===== src/rtl/counter_if.sv =====
// Handshake bundle between the PWM period timebase and its consumers.
// The master side programs the terminal count and enable; the slave side reports count and wrap pulse.
`timescale 1ns/1ps

interface counter_if #(
    parameter int unsigned WIDTH = 16
);
    logic             Enable;
    logic [WIDTH-1:0] MaxCount;
    logic             Done;
    logic [WIDTH-1:0] Count;

    modport master (
        output Enable,
        output MaxCount,
        input  Done,
        input  Count
    );

    modport slave (
        input  Enable,
        input  MaxCount,
        output Done,
        output Count
    );
endinterface : counter_if


===== src/rtl/counter.sv =====
// Free-running modulo counter: counts 0..MaxCount while enabled, then wraps with a one-cycle Done pulse.
// Both outputs come straight from flops, so downstream compare logic sees no input-to-output path.
`timescale 1ns/1ps

module counter #(
    parameter int unsigned WIDTH = 16
) (
    input  logic      MClk,
    input  logic      nReset,
    counter_if.slave  bus
);
    logic [WIDTH-1:0] count_q;
    logic             done_q;
    logic             at_terminal;

    // ">=" rather than "==" so a terminal lowered below the running count forces an immediate wrap.
    assign at_terminal = (count_q >= bus.MaxCount);

    // NOTE: state registers use non-blocking assignments so every flop samples pre-edge values.
    always_ff @(posedge MClk or negedge nReset) begin
        if (!nReset) begin
            count_q <= '0;
            done_q  <= 1'b0;
        end else if (!bus.Enable) begin
            count_q <= '0;
            done_q  <= 1'b0;
        end else if (at_terminal) begin
            count_q <= '0;
            done_q  <= 1'b1;
        end else begin
            count_q <= count_q + 1'b1;
            done_q  <= 1'b0;
        end
    end

    assign bus.Count = count_q;
    assign bus.Done  = done_q;
endmodule : counter


===== src/flat_wrapper.sv =====
// flat-port wrapper written by rule: the top's interface ports become plain ports
module counter_flat 
#(
    parameter int unsigned WIDTH = 16
)
  (MClk, nReset, bus_Enable, bus_MaxCount, bus_Done, bus_Count);
  counter_if #(.WIDTH(WIDTH)) bus_i ();
  input  logic MClk;
  input  logic nReset;
  input wire logic [$bits(bus_i.Enable)-1:0] bus_Enable;
  input wire logic [$bits(bus_i.MaxCount)-1:0] bus_MaxCount;
  output wire logic [$bits(bus_i.Done)-1:0] bus_Done;
  output wire logic [$bits(bus_i.Count)-1:0] bus_Count;
  assign bus_i.Enable = bus_Enable;
  assign bus_i.MaxCount = bus_MaxCount;
  assign bus_Done = bus_i.Done;
  assign bus_Count = bus_i.Count;
  counter #(.WIDTH(WIDTH)) u_core (.MClk(MClk), .nReset(nReset), .bus(bus_i));
endmodule

===== config.mk =====
export PLATFORM = asap7
export DESIGN_NAME = counter_flat
export DESIGN_NICKNAME = d
export VERILOG_FILES = /design/src/rtl/counter_if.sv /design/src/rtl/counter.sv /design/src/flat_wrapper.sv
export SDC_FILE = /design/constraint.sdc
export NUM_CORES = 1
export LEC_CHECK = 0
export BUFFER_PORTS_ARGS = -buffer_cell BUFx4_ASAP7_75t_R
export CORE_UTILIZATION = 49
export CORNER = TC
export DETAILED_ROUTE_END_ITERATION = 10
export PLACE_DENSITY_LB_ADDON = 0.3
export RECOVER_POWER = 50
export SETUP_SLACK_MARGIN = 10.0
export SYNTH_ARGS = -nofsm -noshare
export SYNTH_HDL_FRONTEND = slang
export SYNTH_SLANG_ARGS = --single-unit

===== constraint.sdc =====
# times in ps, capacitances in fF
create_clock -name MClk -period 265 [get_ports MClk]
set_input_delay 26.5 -clock MClk [delete_from_list [all_inputs] [get_ports MClk]]
set_output_delay 26.5 -clock MClk [all_outputs]
set_load 10 [all_outputs]

===== asap7_excerpts/config.mk =====
# Some lines of asap7/config.mk
# The design's config.mk overrides what is set with ?=.
export DONT_USE_CELLS          = *x1p*_ASAP7* *xp*_ASAP7*
export DONT_USE_CELLS          += SDF* ICG*
export MIN_ROUTING_LAYER       ?= M2
export MIN_CLK_ROUTING_LAYER   ?= M4
export MAX_ROUTING_LAYER       ?= M7

===== asap7_excerpts/tech.lef =====
# Some lines of asap7/lef/asap7_tech_1x_201209.lef
LAYER M2
  TYPE ROUTING ;
  DIRECTION HORIZONTAL ;
  WIDTH 0.018 ;
  PITCH 0.045 0.036 ;
END M2
LAYER M3
  TYPE ROUTING ;
  DIRECTION VERTICAL ;
  PITCH 0.036 ;
  WIDTH 0.018 ;
END M3
LAYER M4
  TYPE ROUTING ;
  DIRECTION HORIZONTAL ;
  PITCH 0.048 ;
  WIDTH 0.024 ;
END M4
LAYER M5
  TYPE ROUTING ;
  DIRECTION VERTICAL ;
  PITCH 0.048 ;
  WIDTH 0.024 ;
END M5
LAYER M6
  TYPE ROUTING ;
  DIRECTION HORIZONTAL ;
  PITCH 0.064 ;
  WIDTH 0.032 ;
END M6
LAYER M7
  TYPE ROUTING ;
  DIRECTION VERTICAL ;
  PITCH 0.064 ;
  WIDTH 0.032 ;
  TYPE ROUTING ;
  DIRECTION VERTICAL ;
END M7
# Some lines of asap7/lef/asap7sc7p5t_28_R_1x_220121a.lef
SITE asap7sc7p5t
  CLASS CORE ;
  SIZE 0.054 BY 0.270 ;
END asap7sc7p5t

===== asap7_excerpts/setRC.tcl =====
# Some lines of asap7/setRC.tcl
# Resistance in kohm and capacitance in fF, per um of wire. Final timing uses extracted values instead.
set_layer_rc -layer M2 -resistance 4.62311E-02 -capacitance 1.84542E-01
set_layer_rc -layer M3 -resistance 3.63251E-02 -capacitance 1.53955E-01
set_layer_rc -layer M4 -resistance 2.03083E-02 -capacitance 1.89434E-01
set_layer_rc -layer M5 -resistance 1.93005E-02 -capacitance 1.71593E-01
set_layer_rc -layer M6 -resistance 1.18619E-02 -capacitance 1.76146E-01
set_layer_rc -layer M7 -resistance 1.25311E-02 -capacitance 1.47030E-01
set_wire_rc -signal -resistance 3.23151E-02 -capacitance 1.73323E-01
set_wire_rc -clock -resistance 5.13971E-02 -capacitance 1.44549E-01

===== asap7_excerpts/cells.lib =====
/* Parts of the Liberty data used for synthesis and timing (excerpt, values as in the source).
   Cells: for some kinds of gate, the type with the most total area after synthesis of run 1. Some
   cells of the worst setup path after synthesis of run 1 are included. Delay tables are given for
   some arcs of that path, cut to the rows and columns near its slews and loads. Of an arc's
   conditions, only those that set its delay on the path are kept. Units and nominal conditions, the
   same in each file, are given once. Everything else is left out. */
/* asap7/lib/NLDM/asap7sc7p5t_INVBUF_RVT_TT_nldm_220122.lib.gz */
library (asap7sc7p5t_INVBUF_RVT_TT_nldm_211120) {
  delay_model : table_lookup;
  capacitive_load_unit (1,ff);
  leakage_power_unit : "1pW";
  time_unit : "1ps";
  voltage_unit : "1V";
  nom_temperature : 25;
  nom_voltage : 0.7;
  operating_conditions (PVT_0P7V_25C) {
    process : 1;
    temperature : 25;
    voltage : 0.7;
  }
  lu_table_template (delay_template_7x7_x1) {
    variable_1 : input_net_transition;
    variable_2 : total_output_net_capacitance;
  }
  cell (BUFx6f_ASAP7_75t_R) {
    area : 0.1458;
    pin (Y) {
      direction : output;
      function : "A";
      timing () {
        related_pin : "A";
        timing_sense : positive_unate;
        timing_type : combinational;
        cell_fall (delay_template_7x7_x1) {
          index_1 ("10, 20, 40, 80");
          index_2 ("2.88, 5.76, 11.52");
          values ( \
            "17.6858, 19.9362, 23.7036", \
            "21.2604, 23.4789, 27.2467", \
            "27.2737, 29.6023, 33.501", \
            "35.5785, 38.1133, 42.1747" \
          );
        }
      }
    }
    pin (A) {
      direction : input;
      capacitance : 1.20287;
    }
  }
  cell (INVx1_ASAP7_75t_R) {
    area : 0.04374;
    leakage_power () {
      value : 51.1588;
    }
    pin (Y) {
      direction : output;
      function : "!A";
    }
    pin (A) {
      direction : input;
      capacitance : 0.619928;
    }
  }
}
/* asap7/lib/NLDM/asap7sc7p5t_SEQ_RVT_TT_nldm_220123.lib */
library (asap7sc7p5t_SEQ_RVT_TT_nldm_220123) {
  lu_table_template (delay_template_7x7) {
    variable_1 : input_net_transition;
    variable_2 : total_output_net_capacitance;
  }
  cell (DFFASRHQNx1_ASAP7_75t_R) {
    area : 0.37908;
    leakage_power () {
      value : 288.555;
    }
    pin (QN) {
      direction : output;
      function : "IQN";
      timing () {
        related_pin : "CLK";
        timing_sense : non_unate;
        timing_type : rising_edge;
        cell_fall (delay_template_7x7) {
          index_1 ("5, 10, 20");
          index_2 ("0.72, 1.44, 2.88");
          values ( \
            "52.3163, 58.133, 67.2161", \
            "54.0278, 59.8579, 68.9454", \
            "57.3852, 63.2169, 72.3062" \
          );
        }
      }
    }
    pin (CLK) {
      direction : input;
      capacitance : 0.462899;
    }
    pin (D) {
      direction : input;
      capacitance : 0.561679;
    }
    pin (RESETN) {
      direction : input;
      capacitance : 0.73979;
    }
    pin (SETN) {
      direction : input;
      capacitance : 1.07945;
    }
    ff (IQN,IQNN) {
      clear : "!SETN";
      clocked_on : "CLK";
      next_state : "!D";
      preset : "!RESETN";
    }
  }
}
/* asap7/lib/NLDM/asap7sc7p5t_SIMPLE_RVT_TT_nldm_211120.lib.gz */
library (asap7sc7p5t_SIMPLE_RVT_TT_nldm_211120) {
  lu_table_template (delay_template_7x7_x1) {
    variable_1 : input_net_transition;
    variable_2 : total_output_net_capacitance;
  }
  cell (AND3x1_ASAP7_75t_R) {
    area : 0.08748;
    leakage_power () {
      value : 100.76;
    }
    pin (Y) {
      direction : output;
      function : "(A * B * C)";
    }
    pin (A) {
      direction : input;
      capacitance : 0.589755;
    }
    pin (B) {
      direction : input;
      capacitance : 0.553015;
    }
    pin (C) {
      direction : input;
      capacitance : 0.55229;
    }
  }
  cell (AND3x2_ASAP7_75t_R) {
    area : 0.10206;
    pin (Y) {
      direction : output;
      function : "(A * B * C)";
      timing () {
        related_pin : "A";
        timing_sense : positive_unate;
        timing_type : combinational;
        cell_rise (delay_template_7x7_x1) {
          index_1 ("20, 40, 80");
          index_2 ("1.44, 2.88, 5.76");
          values ( \
            "31.0709, 35.2807, 42.2934", \
            "36.7671, 40.9843, 48.0089", \
            "45.1883, 49.5315, 56.6829" \
          );
        }
      }
    }
    pin (A) {
      direction : input;
      capacitance : 0.590458;
    }
    pin (B) {
      direction : input;
      capacitance : 0.550805;
    }
    pin (C) {
      direction : input;
      capacitance : 0.584114;
    }
  }
  cell (OR3x1_ASAP7_75t_R) {
    area : 0.08748;
    leakage_power () {
      value : 98.7865;
    }
    pin (Y) {
      direction : output;
      function : "(A) + (B) + (C)";
    }
    pin (A) {
      direction : input;
      capacitance : 0.591509;
    }
    pin (B) {
      direction : input;
      capacitance : 0.553062;
    }
    pin (C) {
      direction : input;
      capacitance : 0.553348;
    }
  }
  cell (OR4x2_ASAP7_75t_R) {
    area : 0.11664;
    pin (Y) {
      direction : output;
      function : "(A) + (B) + (C) + (D)";
      timing () {
        related_pin : "D";
        timing_sense : positive_unate;
        timing_type : combinational;
        cell_fall (delay_template_7x7_x1) {
          index_1 ("5, 10, 20");
          index_2 ("2.88, 5.76, 11.52");
          values ( \
            "50.1401, 57.5439, 69.523", \
            "51.2015, 58.6112, 70.5957", \
            "53.0483, 60.4721, 72.4576" \
          );
        }
      }
    }
    pin (A) {
      direction : input;
      capacitance : 0.594252;
    }
    pin (B) {
      direction : input;
      capacitance : 0.551577;
    }
    pin (C) {
      direction : input;
      capacitance : 0.548324;
    }
    pin (D) {
      direction : input;
      capacitance : 0.565738;
    }
  }
  cell (XNOR2x1_ASAP7_75t_R) {
    area : 0.17496;
    pin (Y) {
      direction : output;
      function : "(A * B) + (!A * !B)";
      timing () {
        related_pin : "B";
        timing_sense : negative_unate;
        timing_type : combinational;
        when : "!A";
        cell_rise (delay_template_7x7_x1) {
          index_1 ("20, 40");
          index_2 ("0.72, 1.44");
          values ( \
            "13.9732, 17.0987", \
            "17.5456, 21.2578" \
          );
        }
      }
    }
    pin (A) {
      direction : input;
      capacitance : 1.51956;
    }
    pin (B) {
      direction : input;
      capacitance : 1.51635;
    }
  }
  cell (XNOR2x2_ASAP7_75t_R) {
    area : 0.16038;
    leakage_power () {
      value : 236.537;
    }
    pin (Y) {
      direction : output;
      function : "(A * B) + (!A * !B)";
    }
    pin (A) {
      direction : input;
      capacitance : 0.972655;
    }
    pin (B) {
      direction : input;
      capacitance : 0.940348;
    }
  }
}

* The excerpt's cells in the synthesized netlist of run 1 *
instances and area
  cell              number  total area (sq um)
  DFFASRHQNx1       17      6.444
  XNOR2x2           13      2.085
  OR3x1             10      0.875
  XNOR2x1           5       0.875
  INVx1             19      0.831
  AND3x1            8       0.700
  BUFx6f            4       0.583
  AND3x2            2       0.204
  OR4x2             1       0.117
  other types (22)  54      5.919
  total             133     18.633

* Worst setup path after synthesis of run 1, arc by arc *
No wires, ideal clock.

start of the path
  path type = reg-to-reg
  clock arrival at the launching flip-flop = 0.0 ps

arc by arc
  cell         arc        edge in and out  slew at the input (ps)  fanout  output load (fF)  cell delay (ps)  arrival at the output (ps)
  DFFASRHQNx1  CLK -> QN  rise -> fall     0.0                     1       1.20              54.5             54.5
  BUFx6f       A -> Y     fall -> fall     25.6                    7       4.87              24.5             79.0
  OR4x2        D -> Y     fall -> fall     10.6                    5       3.75              53.6             132.6
  OR3x1        B -> Y     fall -> fall     25.8                    1       1.20              34.7             167.3
  BUFx6f       A -> Y     fall -> fall     15.8                    8       5.72              22.0             189.2
  OR4x1        C -> Y     fall -> fall     11.3                    1       1.52              41.7             230.9
  XNOR2x1      B -> Y     fall -> rise     20.0                    1       0.59              13.4             244.3
  AND3x2       A -> Y     rise -> rise     28.1                    1       0.56              30.8             275.1

end of the path
  arrival time = 275.1 ps
  required time = 245.1 ps
  setup slack = -30.0 ps

==> qor.json, run 1 <==
{
  "status": {"value": "complete, but fails checks"},
  "violations": {"value": "setup timing"},
  "synth_compound_gate_area_share": {"value": 15.41, "unit": "%"},
  "number_of_synthesized_register_bits": {"value": 17},
  "synth_commonest_cells": {"value": "INVx1_ASAP7_75t_R (19), DFFASRHQNx1_ASAP7_75t_R (17), XNOR2x2_ASAP7_75t_R (13), OR3x1_ASAP7_75t_R (10), AND3x1_ASAP7_75t_R (8)"},
  "finalNonFillerCells": {"value": 256},
  "slew_headroom": {"value": 77.49, "unit": "%"},
  "hp-class": {"value": "primary input to flip-flop"},
  "power-per-cell-area": {"value": 4910, "unit": "mW/mm²"},
  "synth_area_leaders": {"value": "DFFASRHQNx1_ASAP7_75t_R (35%), XNOR2x2_ASAP7_75t_R (11%), OR3x1_ASAP7_75t_R (4.7%), XNOR2x1_ASAP7_75t_R (4.7%), INVx1_ASAP7_75t_R (4.5%)"},
  "synthMostInstantiatedCell": {"value": "INVx1_ASAP7_75t_R"},
  "multi_input_area": {"value": 10.85, "unit": "µm²"},
  "clkTransAtPathRegs": {"value": 31, "unit": "ps"},
  "clock_tree_from_tritoncts": {"value": "done"},
  "min_period": {"value": 270.3, "unit": "ps"},
  "avgSynthCellArea": {"value": 0.1401, "unit": "µm²"},
  "synth-xor-area-share": {"value": 16.74, "unit": "%"},
  "initial_core_utilization": {"value": 51.41, "unit": "%"},
  "synth_comb_area_leader": {"value": "simple AND/OR/NAND/NOR gates"},
  "first_pass_grt_wire_length": {"value": 674, "unit": "µm"},
  "finalSetupViolations": {"value": 14},
  "cts_max_path_buffers": {"value": 2},
  "slew_violations": {"value": 0},
  "floorplan.die.width": {"value": 8.166, "unit": "µm"},
  "top_level_pins": {"value": 36},
  "wl_m3": {"value": 219, "unit": "µm"},
  "yosysTopAreaCellShare": {"value": 34.59, "unit": "%"},
  "hpwlAfterDp": {"value": 320.5, "unit": "µm"},
  "vias_per_cell": {"value": 6.098},
  "rows": {"value": 22},
  "vias_in_the_first_global_route": {"value": 1575},
  "grt_max_degree": {"value": 18},
  "start_kind": {"value": "flip-flop"},
  "floorplan.core_area": {"value": 36.25, "unit": "µm²"},
  "cts_buffer_count": {"value": 3},
  "drt_first_pass_iters": {"value": 2},
  "m4_wirelength": {"value": 41, "unit": "µm"},
  "worst_pin_slew": {"value": 72.04, "unit": "ps"},
  "postRouteAntennaNets": {"value": 0},
  "clock_sink_count": {"value": 17},
  "initialDrtViolationCount": {"value": 12},
  "r2r_setup_slack": {"value": -5, "unit": "ps"},
  "wl_cell": {"value": 1.617, "unit": "µm"},
  "placedCellCount": {"value": 244},
  "synth_top_flop_cell": {"value": "DFFASRHQNx1_ASAP7_75t_R"},
  "finalWirelength": {"value": 414, "unit": "µm"},
  "route.detailed.drc": {"value": 0},
  "setup_repair_after_global_routing_missed_its_margin": {"value": "yes"},
  "total_leakage_power": {"value": 0.02630, "unit": "µW"},
  "synth_cells": {"value": 133},
  "wl_m2": {"value": 124, "unit": "µm"},
  "post_route_cells_drive_above_1_share": {"value": 52.83, "unit": "%"},
  "numPortBuffers": {"value": 35},
  "drv_cap": {"value": 0},
  "hold_violations": {"value": 0},
  "insertedDiodeCount": {"value": 0},
  "period_share": {"value": 102.0, "unit": "%"},
  "finClkSkew": {"value": 4.485, "unit": "ps"},
  "ys_seq_area_share": {"value": 34.59, "unit": "%"},
  "yosysUniqueCellTypes": {"value": 31},
  "chip_height": {"value": 8.166, "unit": "µm"},
  "layout.nets": {"value": 232},
  "cts_root_buf": {"value": "BUFx2_ASAP7_75t_R"},
  "gr-total-overflow": {"value": 0},
  "critPathKind": {"value": "flip-flop to flip-flop"},
  "gp_routability_congestion": {"value": 0.5055},
  "async_set_or_reset_register_ratio_after_synthesis": {"value": 100.0, "unit": "%"},
  "sum_of_negative_setup_slack": {"value": -46.46, "unit": "ps"},
  "layout.area.seq": {"value": 6.444, "unit": "µm²"},
  "worst-endpoint-arrival": {"value": 302, "unit": "ps"},
  "synth.yosys.warnings": {"value": 1},
  "grt_util_all_layers": {"value": 7.967, "unit": "%"},
  "n_fill_cell": {"value": 204},
  "synth_area": {"value": 18.63, "unit": "µm²"},
  "cp-end-kind": {"value": "flip-flop"},
  "area_growth": {"value": 43.66, "unit": "%"},
  "clock_tree.htree_level_count": {"value": 1},
  "netlist.top_cell.by_area": {"value": "DFFASRHQNx1_ASAP7_75t_R"},
  "crit_path_max_fanout": {"value": 7},
  "worst-endpoint-required": {"value": 297, "unit": "ps"},
  "postLayoutSetupSlackWorst": {"value": -5.309, "unit": "ps"},
  "num_vias": {"value": 1561},
  "synth-simple-area-share": {"value": 22.85, "unit": "%"},
  "worst_ir_drop_vdd": {"value": 3.109, "unit": "mV"},
  "fmaxAchievable": {"value": 3.699, "unit": "GHz"},
  "clk-insertion-delay-late": {"value": 45, "unit": "ps"},
  "adder_and_majority_cell_fraction_of_the_synthesized_area": {"value": 1.408, "unit": "%"},
  "fp.dieArea": {"value": 66.68, "unit": "µm²"}
}
-- critical path: stages, from the launching register on --
cell	delay, ps
DFFASRHQNx1_ASAP7_75t_R	72
OR4x1_ASAP7_75t_R	47
OR3x2_ASAP7_75t_R	47
OR3x1_ASAP7_75t_R	33
XNOR2x2_ASAP7_75t_R	29
AND3x2_ASAP7_75t_R	28
-- report_power, final --
part           internal [µW]  total (µW)  switching [µW]
combinational           18.7        36.4            17.7
clock                   27.4        50.9            23.5
sequential              43.6        44.2           0.577
-- timing repair --
| item | 4_1_cts | 5_1_grt |
|---|---|---|
| pin swaps | 14 | 6 |
| setup endpoints to repair | 17 | 17 |
| setup buffers | 2 | 2 |
| hold buffers | 2 | 0 |
| resized for setup | 4 | 0 |
| cloned | 2 | 0 |
| hold endpoints to repair | 17 | 0 |
-- final timing paths --
| kind | startpoint | cells past startpoint | to |
|---|---|---|---|
| min reg2reg | u_core.bus.Count[8]$_DFF_PN0_ | 2 | u_core.bus.Count[8]$_DFF_PN0_ |
| max reg2reg | u_core.bus.Count[7]$_DFF_PN0_ | 5 | u_core.bus.Count[15]$_DFF_PN0_ |
| max in group asynchronous | nReset | 3 | u_core.bus.Count[11]$_DFF_PN0_ |
| min | bus_Enable | 3 | u_core.bus.Done$_DFF_PN0_ |
| max | u_core.bus.Count[7]$_DFF_PN0_ | 5 | u_core.bus.Count[15]$_DFF_PN0_ |
| min in group asynchronous | nReset | 3 | u_core.bus.Count[15]$_DFF_PN0_ |
-- routing by layer --
| layer | global-route usage, % | vias up | share of wire, % |
|---|---|---|---|
| M7 | 0 | - | 0 |
| M6 | 0 | 0 | 0 |
| M5 | 3.249 | 0 | 7.0 |
| M4 | 2.601 | 29 | 9.9 |
| M3 | 17.94 | 119 | 53 |
| M2 | 14.92 | 818 | 30 |
| M1 | - | 595 | - |
-- area by class of cell --
| cell class | instances | area share (%) |
|---|---|---|
| multi-input combinational | 91 | 40.52 |
| sequential | 17 | 24.07 |
| timing repair buffer | 64 | 23.15 |
| tap | 44 | 4.793 |
| inverter | 19 | 3.105 |
| tie | 17 | 2.778 |
| clock buffer | 4 | 1.580 |
-- through the flow --
| stage | util (%) | setup WS (ps) | instance area, µm² | hold WS (ps) | total power [µW] |
|---|---|---|---|---|---|
| after floorplan | - | -25.29 | 19.49 | 5.337 | 66.48 |
| after global placement | 70.56 | -16.11 | 25.57 | 35.13 | 80.79 |
| after detailed placement | 70.56 | -20.07 | 25.57 | 35.11 | 81.41 |
| after CTS | 73.37 | -5.787 | 26.59 | 1.270 | 132.0 |
| after global routing | 73.85 | -11.45 | 26.77 | 0.3220 | 135.3 |
| final | 73.85 | -5.309 | 26.77 | 1.282 | 131.4 |
-- cell usage in the layout, fill, tap and decap left out, types with 2 or more instances in the layout --
| cell | instances |
|---|---|
| BUFx3_ASAP7_75t_R | 25 |
| XNOR2x2_ASAP7_75t_R | 13 |
| NAND2x1_ASAP7_75t_R | 2 |
| BUFx6f_ASAP7_75t_R | 2 |
| AND4x2_ASAP7_75t_R | 2 |
| AND3x2_ASAP7_75t_R | 2 |
| TIEHIx1_ASAP7_75t_R | 17 |
| AND3x1_ASAP7_75t_R | 7 |
| AO21x2_ASAP7_75t_R | 3 |
| OA211x2_ASAP7_75t_R | 2 |
| BUFx4_ASAP7_75t_R | 35 |
| AO21x1_ASAP7_75t_R | 5 |
| OR2x2_ASAP7_75t_R | 4 |
| INVx1_ASAP7_75t_R | 19 |
| MAJx2_ASAP7_75t_R | 2 |
| BUFx2_ASAP7_75t_R | 5 |
| OA21x2_ASAP7_75t_R | 4 |
| OR4x1_ASAP7_75t_R | 5 |
| OA22x2_ASAP7_75t_R | 2 |
| AND4x1_ASAP7_75t_R | 5 |
| XNOR2x1_ASAP7_75t_R | 5 |
| OR3x1_ASAP7_75t_R | 9 |
| OAI21x1_ASAP7_75t_R | 5 |
| AND2x2_ASAP7_75t_R | 3 |
| OR5x1_ASAP7_75t_R | 2 |
| DFFASRHQNx1_ASAP7_75t_R | 17 |
-- state kept, by name, indices dropped and copies added (netlist names) --
register,count
u_core.bus.Count,16
u_core.bus.Done,1
-- cells by family (layout without fill, tap and decap cells) --
logic type,count (synthesis),in the layout
compound gates,23,25
xor+xnor,19,19
fa+ha+maj,2,2
buf+inv,26,87
flops,17,17
other cells,1,17
simple gates,45,45
(Power assumes the default switching activity.)
==> run 2, diff against run 1 <==
--- a/config.mk
+++ b/config.mk
@@ -11,7 +11,9 @@
 export DETAILED_ROUTE_END_ITERATION = 10
 export PLACE_DENSITY_LB_ADDON = 0.3
 export RECOVER_POWER = 50
+export REMOVE_ABC_BUFFERS = 1
 export SETUP_SLACK_MARGIN = 10.0
+export SKIP_LAST_GASP = 1
 export SYNTH_ARGS = -nofsm -noshare
 export SYNTH_HDL_FRONTEND = slang
 export SYNTH_SLANG_ARGS = --single-unit
==> run 2 against run 1 <==
  * The flow still finishes with violations (setup timing)
  * Final cell count is 0.39% higher
  * First-iteration DRC count is 92% higher
  * Worst hold slack better by 0.88 ps
  * Die area stayed put
  * Critical path depth is 1 higher
  * Setup slack worse by 2.5 ps
  * Sequential power hardly changed
  * Largest power group is now registers
==> qor.json, run 2 (synthesized netlist as in run 1, its figures left out) <==
{
  "numPortBuffers": {"value": 35, "change": "unchanged"},
  "first_pass_grt_wire_length": {"value": 672, "unit": "µm", "change": "was 674 µm"},
  "period_share": {"value": 102.9, "unit": "%", "change": "was 102.0%"},
  "gp_routability_congestion": {"value": 0.4918, "change": "was 0.5055"},
  "worst_pin_slew": {"value": 77.53, "unit": "ps", "change": "was 72.04 ps"},
  "top_level_pins": {"value": 36, "change": "unchanged"},
  "violations": {"value": "setup timing", "change": "unchanged"},
  "rows": {"value": 22, "change": "unchanged"},
  "status": {"value": "complete, but fails checks", "change": "unchanged"},
  "insertedDiodeCount": {"value": 0, "change": "unchanged"},
  "finClkSkew": {"value": 4.049, "unit": "ps", "change": "was 4.485 ps"},
  "post_route_cells_drive_above_1_share": {"value": 53.05, "unit": "%", "change": "was 52.83%"},
  "area_growth": {"value": 43.51, "unit": "%", "change": "was 43.66%"},
  "n_fill_cell": {"value": 177, "change": "was 204"},
  "floorplan.core_area": {"value": 36.25, "unit": "µm²", "change": "unchanged"},
  "finalSetupViolations": {"value": 9, "change": "was 14"},
  "drt_first_pass_iters": {"value": 2, "change": "unchanged"},
  "clock_sink_count": {"value": 17, "change": "unchanged"},
  "gr-total-overflow": {"value": 0, "change": "unchanged"},
  "hold_violations": {"value": 0, "change": "unchanged"},
  "setup_repair_after_global_routing_missed_its_margin": {"value": "yes", "change": "unchanged"},
  "multi_input_area": {"value": 10.85, "unit": "µm²", "change": "unchanged"},
  "num_vias": {"value": 1567, "change": "was 1561"},
  "grt_max_degree": {"value": 18, "change": "unchanged"},
  "hp-class": {"value": "primary input to flip-flop", "change": "unchanged"},
  "clock_tree.htree_level_count": {"value": 1, "change": "unchanged"},
  "slew_headroom": {"value": 75.77, "unit": "%", "change": "was 77.49%"},
  "total_leakage_power": {"value": 0.02611, "unit": "µW", "change": "was 0.02630 µW"},
  "cp-end-kind": {"value": "flip-flop", "change": "unchanged"},
  "cts_buffer_count": {"value": 3, "change": "unchanged"},
  "layout.nets": {"value": 233, "change": "was 232"},
  "placed_area": {"value": 25.54, "unit": "µm²", "change": "was 25.57 µm²"},
  "min_period": {"value": 272.8, "unit": "ps", "change": "was 270.3 ps"},
  "crit_path_max_fanout": {"value": 4, "change": "was 7"},
  "wl_cell": {"value": 1.603, "unit": "µm", "change": "was 1.617 µm"},
  "fin_worst_hold_slack": {"value": 2.162, "unit": "ps", "change": "was 1.282 ps"},
  "clkTransAtPathRegs": {"value": 34, "unit": "ps", "change": "was 31 ps"},
  "worst-endpoint-arrival": {"value": 302, "unit": "ps", "change": "about the same"},
  "fp.dieArea": {"value": 66.68, "unit": "µm²", "change": "unchanged"},
  "hpwlAfterDp": {"value": 311.8, "unit": "µm", "change": "was 320.5 µm"},
  "slew_violations": {"value": 0, "change": "unchanged"},
  "drv_cap": {"value": 0, "change": "unchanged"},
  "fmaxAchievable": {"value": 3.666, "unit": "GHz", "change": "was 3.699 GHz"},
  "route.detailed.drc": {"value": 0, "change": "unchanged"},
  "clk-insertion-delay-late": {"value": 46, "unit": "ps", "change": "was 45 ps"},
  "critPathKind": {"value": "flip-flop to flip-flop", "change": "unchanged"},
  "worst-endpoint-required": {"value": 295, "unit": "ps", "change": "was 297 ps"},
  "finalNonFillerCells": {"value": 257, "change": "was 256"},
  "finalWirelength": {"value": 412, "unit": "µm", "change": "was 414 µm"},
  "grt_util_all_layers": {"value": 7.926, "unit": "%", "change": "was 7.967%"},
  "vias_in_the_first_global_route": {"value": 1570, "change": "was 1575"},
  "layout_commonest_cell": {"value": "BUFx4_ASAP7_75t_R", "change": "unchanged"},
  "clock_tree_from_tritoncts": {"value": "done", "change": "unchanged"},
  "postRouteAntennaNets": {"value": 0, "change": "unchanged"},
  "initialDrtViolationCount": {"value": 23, "change": "was 12"},
  "vias_per_cell": {"value": 6.097, "change": "was 6.098"},
  "placedCellCount": {"value": 245, "change": "was 244"},
  "floorplan.die.width": {"value": 8.166, "unit": "µm", "change": "unchanged"},
  "initial_core_utilization": {"value": 51.41, "unit": "%", "change": "unchanged"},
  "fin_total_pwr": {"value": 121.7, "unit": "µW", "change": "was 131.4 µW"},
  "largest_register_ffs": {"value": 16, "change": "unchanged"},
  "cts_root_buf": {"value": "BUFx2_ASAP7_75t_R", "change": "unchanged"},
  "worst_ir_drop_vdd": {"value": 1.998, "unit": "mV", "change": "was 3.109 mV"},
  "postLayoutSetupSlackWorst": {"value": -7.811, "unit": "ps", "change": "was -5.309 ps"},
  "most-common-layout-cells": {"value": "BUFx4_ASAP7_75t_R (35), BUFx3_ASAP7_75t_R (26), INVx1_ASAP7_75t_R (19)", "change": "was BUFx4_ASAP7_75t_R (35), BUFx3_ASAP7_75t_R (25), INVx1_ASAP7_75t_R (19)"},
  "power-per-cell-area": {"value": 4551, "unit": "mW/mm²", "change": "was 4910 mW/mm²"},
  "start_kind": {"value": "flip-flop", "change": "unchanged"},
  "chip_height": {"value": 8.166, "unit": "µm", "change": "unchanged"},
  "fin_util": {"value": 73.77, "unit": "%", "change": "was 73.85%"},
  "cts_max_path_buffers": {"value": 2, "change": "unchanged"},
  "stdcell_area": {"value": 26.74, "unit": "µm²", "change": "was 26.77 µm²"},
  "layout.area.seq": {"value": 6.444, "unit": "µm²", "change": "unchanged"}
}
## run 2: layout make-up
| type | instances | share of cell area, % |
|---|---|---|
| Tap cell | 44 | 4.798 |
| Timing Repair Buffer | 65 | 23.50 |
| Tie cell | 17 | 2.781 |
| Multi-Input combinational cell | 91 | 40.57 |
| Inverter | 19 | 3.108 |
| Clock inverter | 1 | 0.3272 |
| Clock buffer | 3 | 0.8179 |
| Sequential cell | 17 | 24.10 |
## run 2: report_power, final
part	switching [µW]	internal, µW
Clock	26.7	13.6
Combinational	18.1	19.2
Sequential	0.599	43.5
Total	45.4	76.3
## run 2: metal layers
metal  wire, µm  part of all wire, %  track usage (%)  vias up
M1            -                    -                -      596
M4           46                   11            2.415       28
M7            0                    0                0        -
M6            0                    0                0        0
M2          134                   33            16.98      822
M5           27                  6.6            3.379        0
M3          204                   50            16.07      121
## run 2: timing repair
item                                    CTS  global route
gates cloned                              3             0
setup buffers                             3             0
gates resized for setup                   7             0
hold endpoints to repair                 17             0
endpoints found under the setup margin   17            17
hold buffers                              2             0
pin swaps                                16             8
## run 2: final timing paths
kind / start / endpoint / slack [ps] / depth (start not counted)
max in group asynchronous: nReset / u_core.bus.Count[2]$_DFF_PN0_ / 222 / 3
max: u_core.bus.Count[1]$_DFF_PN0_ / u_core.bus.Count[7]$_DFF_PN0_ / -8 / 6
min: bus_Enable / u_core.bus.Done$_DFF_PN0_ / 2 / 3
max reg2reg: u_core.bus.Count[1]$_DFF_PN0_ / u_core.bus.Count[7]$_DFF_PN0_ / -8 / 6
min reg2reg: u_core.bus.Count[8]$_DFF_PN0_ / u_core.bus.Count[8]$_DFF_PN0_ / 81 / 2
min in group asynchronous: nReset / u_core.bus.Count[8]$_DFF_PN0_ / 19 / 3
## run 2: worst max-delay path: stages, from the launching register on
cell	delay, ps
DFFASRHQNx1_ASAP7_75t_R	67
OR4x2_ASAP7_75t_R	50
BUFx3_ASAP7_75t_R	24
OR2x2_ASAP7_75t_R	25
OR3x1_ASAP7_75t_R	34
XNOR2x2_ASAP7_75t_R	31
AND3x1_ASAP7_75t_R	24
## run 2: stage by stage
stage               TNS [ps]  worst slack (ps)
floorplan             -290.7            -35.66
global placement      -72.81            -11.10
detailed placement    -159.5            -16.93
CTS                   -16.97            -6.824
global route          -71.55            -11.75
finish                -27.32            -7.811
==> run 3, diff against run 2 <==
--- a/config.mk
+++ b/config.mk
@@ -6,10 +6,10 @@
 export NUM_CORES = 1
 export LEC_CHECK = 0
 export BUFFER_PORTS_ARGS = -buffer_cell BUFx4_ASAP7_75t_R
-export CORE_UTILIZATION = 49
+export CORE_UTILIZATION = 54
 export CORNER = TC
 export DETAILED_ROUTE_END_ITERATION = 10
-export PLACE_DENSITY_LB_ADDON = 0.3
+export PLACE_DENSITY_LB_ADDON = 0.25
 export RECOVER_POWER = 50
 export REMOVE_ABC_BUFFERS = 1
 export SETUP_SLACK_MARGIN = 10.0
==> constraint.sdc (replaced) <==
# times in ps, capacitances in fF
create_clock -name MClk -period 305 [get_ports MClk]
set_input_delay 30.5 -clock MClk [delete_from_list [all_inputs] [get_ports MClk]]
set_output_delay 30.5 -clock MClk [all_outputs]
set_load 10 [all_outputs]
==> run 3 against run 2 <==
  * The flow now finishes without violations
  * Clock skew fell by 0.44 ps
  * Routed wire length is 12% lower
  * Setup slack better by 31 ps
  * Cell area shrank 6.9%
  * Fmax fell by 3.2%
  * First-iteration DRC count fell by 26%
  * Largest cell class unchanged
==> qor.json, run 3 (synthesized netlist as in run 1, its figures left out) <==
{
  "status": {"value": "completed", "change": "was complete, but fails checks"},
  "clock_sink_count": {"value": 17, "change": "unchanged"},
  "cp-end-kind": {"value": "flip-flop", "change": "unchanged"},
  "clock_tree.htree_level_count": {"value": 1, "change": "unchanged"},
  "initial_core_utilization": {"value": 56.35, "unit": "%", "change": "was 51.41%"},
  "wl_m3": {"value": 186, "unit": "µm", "change": "was 204 µm"},
  "wl_cell": {"value": 1.523, "unit": "µm", "change": "was 1.603 µm"},
  "placedCellCount": {"value": 232, "change": "was 245"},
  "chip_height": {"value": 7.874, "unit": "µm", "change": "was 8.166 µm"},
  "fp.dieArea": {"value": 62.00, "unit": "µm²", "change": "was 66.68 µm²"},
  "hp-class": {"value": "primary input to flip-flop", "change": "unchanged"},
  "cts_buffer_count": {"value": 3, "change": "unchanged"},
  "cts_root_buf": {"value": "BUFx2_ASAP7_75t_R", "change": "unchanged"},
  "cts_max_path_buffers": {"value": 2, "change": "unchanged"},
  "post_route_cells_drive_above_1_share": {"value": 48.22, "unit": "%", "change": "was 53.05%"},
  "finalWirelength": {"value": 364, "unit": "µm", "change": "was 412 µm"},
  "cts_post_setup_buffers_inserted": {"value": 0, "change": "was 3"},
  "clock_tree_from_tritoncts": {"value": "done", "change": "unchanged"},
  "vias_per_cell": {"value": 6.184, "change": "was 6.097"},
  "drt_first_pass_iters": {"value": 2, "change": "unchanged"},
  "fmaxAchievable": {"value": 3.546, "unit": "GHz", "change": "was 3.666 GHz"},
  "min_period": {"value": 282.0, "unit": "ps", "change": "was 272.8 ps"},
  "min_path_cells": {"value": 3, "change": "unchanged"},
  "clkTransAtPathRegs": {"value": 32, "unit": "ps", "change": "was 34 ps"},
  "worst_pin_slew": {"value": 64.58, "unit": "ps", "change": "was 77.53 ps"},
  "start_kind": {"value": "flip-flop", "change": "unchanged"},
  "worst-endpoint-required": {"value": 334, "unit": "ps", "change": "was 295 ps"},
  "grt_max_degree": {"value": 18, "change": "unchanged"},
  "critPathKind": {"value": "flip-flop to flip-flop", "change": "unchanged"},
  "worst-endpoint-arrival": {"value": 311, "unit": "ps", "change": "was 302 ps"},
  "regToRegStartpoint": {"value": "u_core.bus.Count[12]$_DFF_PN0_", "change": "was u_core.bus.Count[1]$_DFF_PN0_"},
  "route.detailed.drc": {"value": 0, "change": "unchanged"},
  "finalNonFillerCells": {"value": 239, "change": "was 257"},
  "initialDrtViolationCount": {"value": 17, "change": "was 23"},
  "wl_m2": {"value": 112, "unit": "µm", "change": "was 134 µm"},
  "m4_wirelength": {"value": 43, "unit": "µm", "change": "was 46 µm"},
  "drv_cap": {"value": 0, "change": "unchanged"},
  "numPortBuffers": {"value": 35, "change": "unchanged"},
  "power-per-cell-area": {"value": 4612, "unit": "mW/mm²", "change": "was 4551 mW/mm²"},
  "top_level_pins": {"value": 36, "change": "unchanged"},
  "n_fill_cell": {"value": 168, "change": "was 177"},
  "period_share": {"value": 92.45, "unit": "%", "change": "was 102.9%"},
  "first_pass_grt_wire_length": {"value": 605, "unit": "µm", "change": "was 672 µm"},
  "setup_repair_after_global_routing_missed_its_margin": {"value": "no", "change": "was yes"},
  "total_leakage_power": {"value": 0.02205, "unit": "µW", "change": "was 0.02611 µW"},
  "num_vias": {"value": 1478, "change": "was 1567"},
  "floorplan.die.width": {"value": 7.874, "unit": "µm", "change": "was 8.166 µm"},
  "layout_commonest_cell": {"value": "BUFx4_ASAP7_75t_R", "change": "unchanged"},
  "hold_violations": {"value": 0, "change": "unchanged"},
  "largest_register_ffs": {"value": 16, "change": "unchanged"},
  "area_growth": {"value": 33.65, "unit": "%", "change": "was 43.51%"},
  "hpwlAfterDp": {"value": 295.6, "unit": "µm", "change": "was 311.8 µm"},
  "finalSetupViolations": {"value": 0, "change": "was 9"},
  "insertedDiodeCount": {"value": 0, "change": "unchanged"},
  "postRouteAntennaNets": {"value": 0, "change": "unchanged"},
  "slew_violations": {"value": 0, "change": "unchanged"},
  "hold-path-endpoint": {"value": "u_core.bus.Done$_DFF_PN0_", "change": "unchanged"},
  "most-common-layout-cells": {"value": "BUFx4_ASAP7_75t_R (29), INVx1_ASAP7_75t_R (19), DFFASRHQNx1_ASAP7_75t_R (17), TIEHIx1_ASAP7_75t_R (17), BUFx2_ASAP7_75t_R (14)", "change": "was BUFx4_ASAP7_75t_R (35), BUFx3_ASAP7_75t_R (26), INVx1_ASAP7_75t_R (19)"},
  "clk-insertion-delay-late": {"value": 46, "unit": "ps", "change": "about the same"},
  "worst_ir_drop_vdd": {"value": 2.815, "unit": "mV", "change": "was 1.998 mV"},
  "gr-total-overflow": {"value": 0, "change": "unchanged"},
  "floorplan.core_area": {"value": 33.07, "unit": "µm²", "change": "was 36.25 µm²"},
  "post_cts_resized": {"value": 0, "change": "was 7"},
  "min-delay-start": {"value": "bus_Enable", "change": "unchanged"},
  "sum_of_negative_setup_slack": {"value": 0, "unit": "ps", "change": "was -27.32 ps"},
  "rows": {"value": 21, "change": "was 22"},
  "reg2reg_depth": {"value": 7, "change": "was 6"},
  "gp_routability_congestion": {"value": 0.5099, "change": "was 0.4918"},
  "layout.nets": {"value": 217, "change": "was 233"},
  "r2r_end": {"value": "u_core.bus.Count[3]$_DFF_PN0_", "change": "was u_core.bus.Count[7]$_DFF_PN0_"},
  "vias_in_the_first_global_route": {"value": 1436, "change": "was 1570"},
  "finClkSkew": {"value": 3.606, "unit": "ps", "change": "was 4.049 ps"},
  "slew_headroom": {"value": 79.82, "unit": "%", "change": "was 75.77%"},
  "r2r_setup_slack": {"value": 23, "unit": "ps", "change": "was -8 ps"},
  "crit_path_max_fanout": {"value": 16, "change": "was 4"},
  "grt_util_all_layers": {"value": 7.706, "unit": "%", "change": "was 7.926%"}
}
==> run 3: changes by cell type in the layout (fill, tap and decap cells not counted), sizes merged <==
cell  change
BUF      -13
AO21      -2
INV       -1
==> run 3: how the worst max path moves through the flow <==
| stage | startpoint | endpoint | slack [ps] |
|---|---|---|---|
| 2_1_floorplan | u_core.bus.Count[0]$_DFF_PN0_ | u_core.bus.Count[15]$_DFF_PN0_ | 4 |
| 3_3_place_gp | u_core.bus.Count[6]$_DFF_PN0_ | u_core.bus.Done$_DFF_PN0_ | 30 |
| 3_5_place_dp | u_core.bus.Count[14]$_DFF_PN0_ | u_core.bus.Done$_DFF_PN0_ | 26 |
| 4_1_cts | u_core.bus.Count[7]$_DFF_PN0_ | u_core.bus.Count[15]$_DFF_PN0_ | 24 |
| 5_1_grt | u_core.bus.Count[7]$_DFF_PN0_ | u_core.bus.Count[15]$_DFF_PN0_ | 17 |
| 6_report | u_core.bus.Count[12]$_DFF_PN0_ | u_core.bus.Count[3]$_DFF_PN0_ | 23 |
==> run 3: repair_timing <==
action,4_1_cts,5_1_grt
hold buffers,3,0
endpoints found under the setup margin,0,0
hold endpoints to repair,17,0
==> run 3: per-layer routing <==
metal,track usage [%],up-vias,part of all wire (%)
M7,0,-,0
M6,0,0,0
M5,2.666,0,5.5
M4,2.569,31,12
M3,15.85,120,51
M2,16.70,768,31
M1,-,559,-
==> run 3: worst max-delay path, cell delays in order, from the launching register on <==
cell                     delay (ps)
DFFASRHQNx1_ASAP7_75t_R          71
BUFx3_ASAP7_75t_R                31
OA21x2_ASAP7_75t_R               25
OA221x2_ASAP7_75t_R              21
OR2x2_ASAP7_75t_R                19
AND3x1_ASAP7_75t_R               24
BUFx3_ASAP7_75t_R                30
AND4x2_ASAP7_75t_R               40
==> run 3: cell type report <==
type	count	area, µm²	share of cell area, %
well taps	42	1.225	4.918
multi-input cells	89	10.51	42.21
inverters	19	0.8311	3.337
flip-flops and latches	17	6.444	25.88
tie cells	17	0.7436	2.986
clock buffers	4	0.4228	1.698
repair buffers	51	4.724	18.97
==> run 3: power by group <==
| part | switching, µW | internal (µW) |
|---|---|---|
| Combinational | 15.2 | 15.4 |
| Clock | 22.0 | 23.9 |
| Sequential | 0.520 | 37.9 |
==> run 3: through the flow <==
step / power, µW / setup slack, ps / util [%] / hold slack, ps / instance area, µm²
2_1_floorplan: 56.43 / 4.338 / - / 9.337 / 18.53
3_3_place_gp: 69.59 / 30.34 / 73.99 / 38.46 / 24.47
3_5_place_dp: 70.06 / 26.03 / 73.99 / 38.82 / 24.47
4_1_cts: 115.3 / 24.32 / 75.93 / 4.073 / 25.11
5_1_grt: 117.9 / 16.82 / 75.31 / 3.461 / 24.90
6_report: 114.9 / 23.03 / 75.31 / 4.165 / 24.90
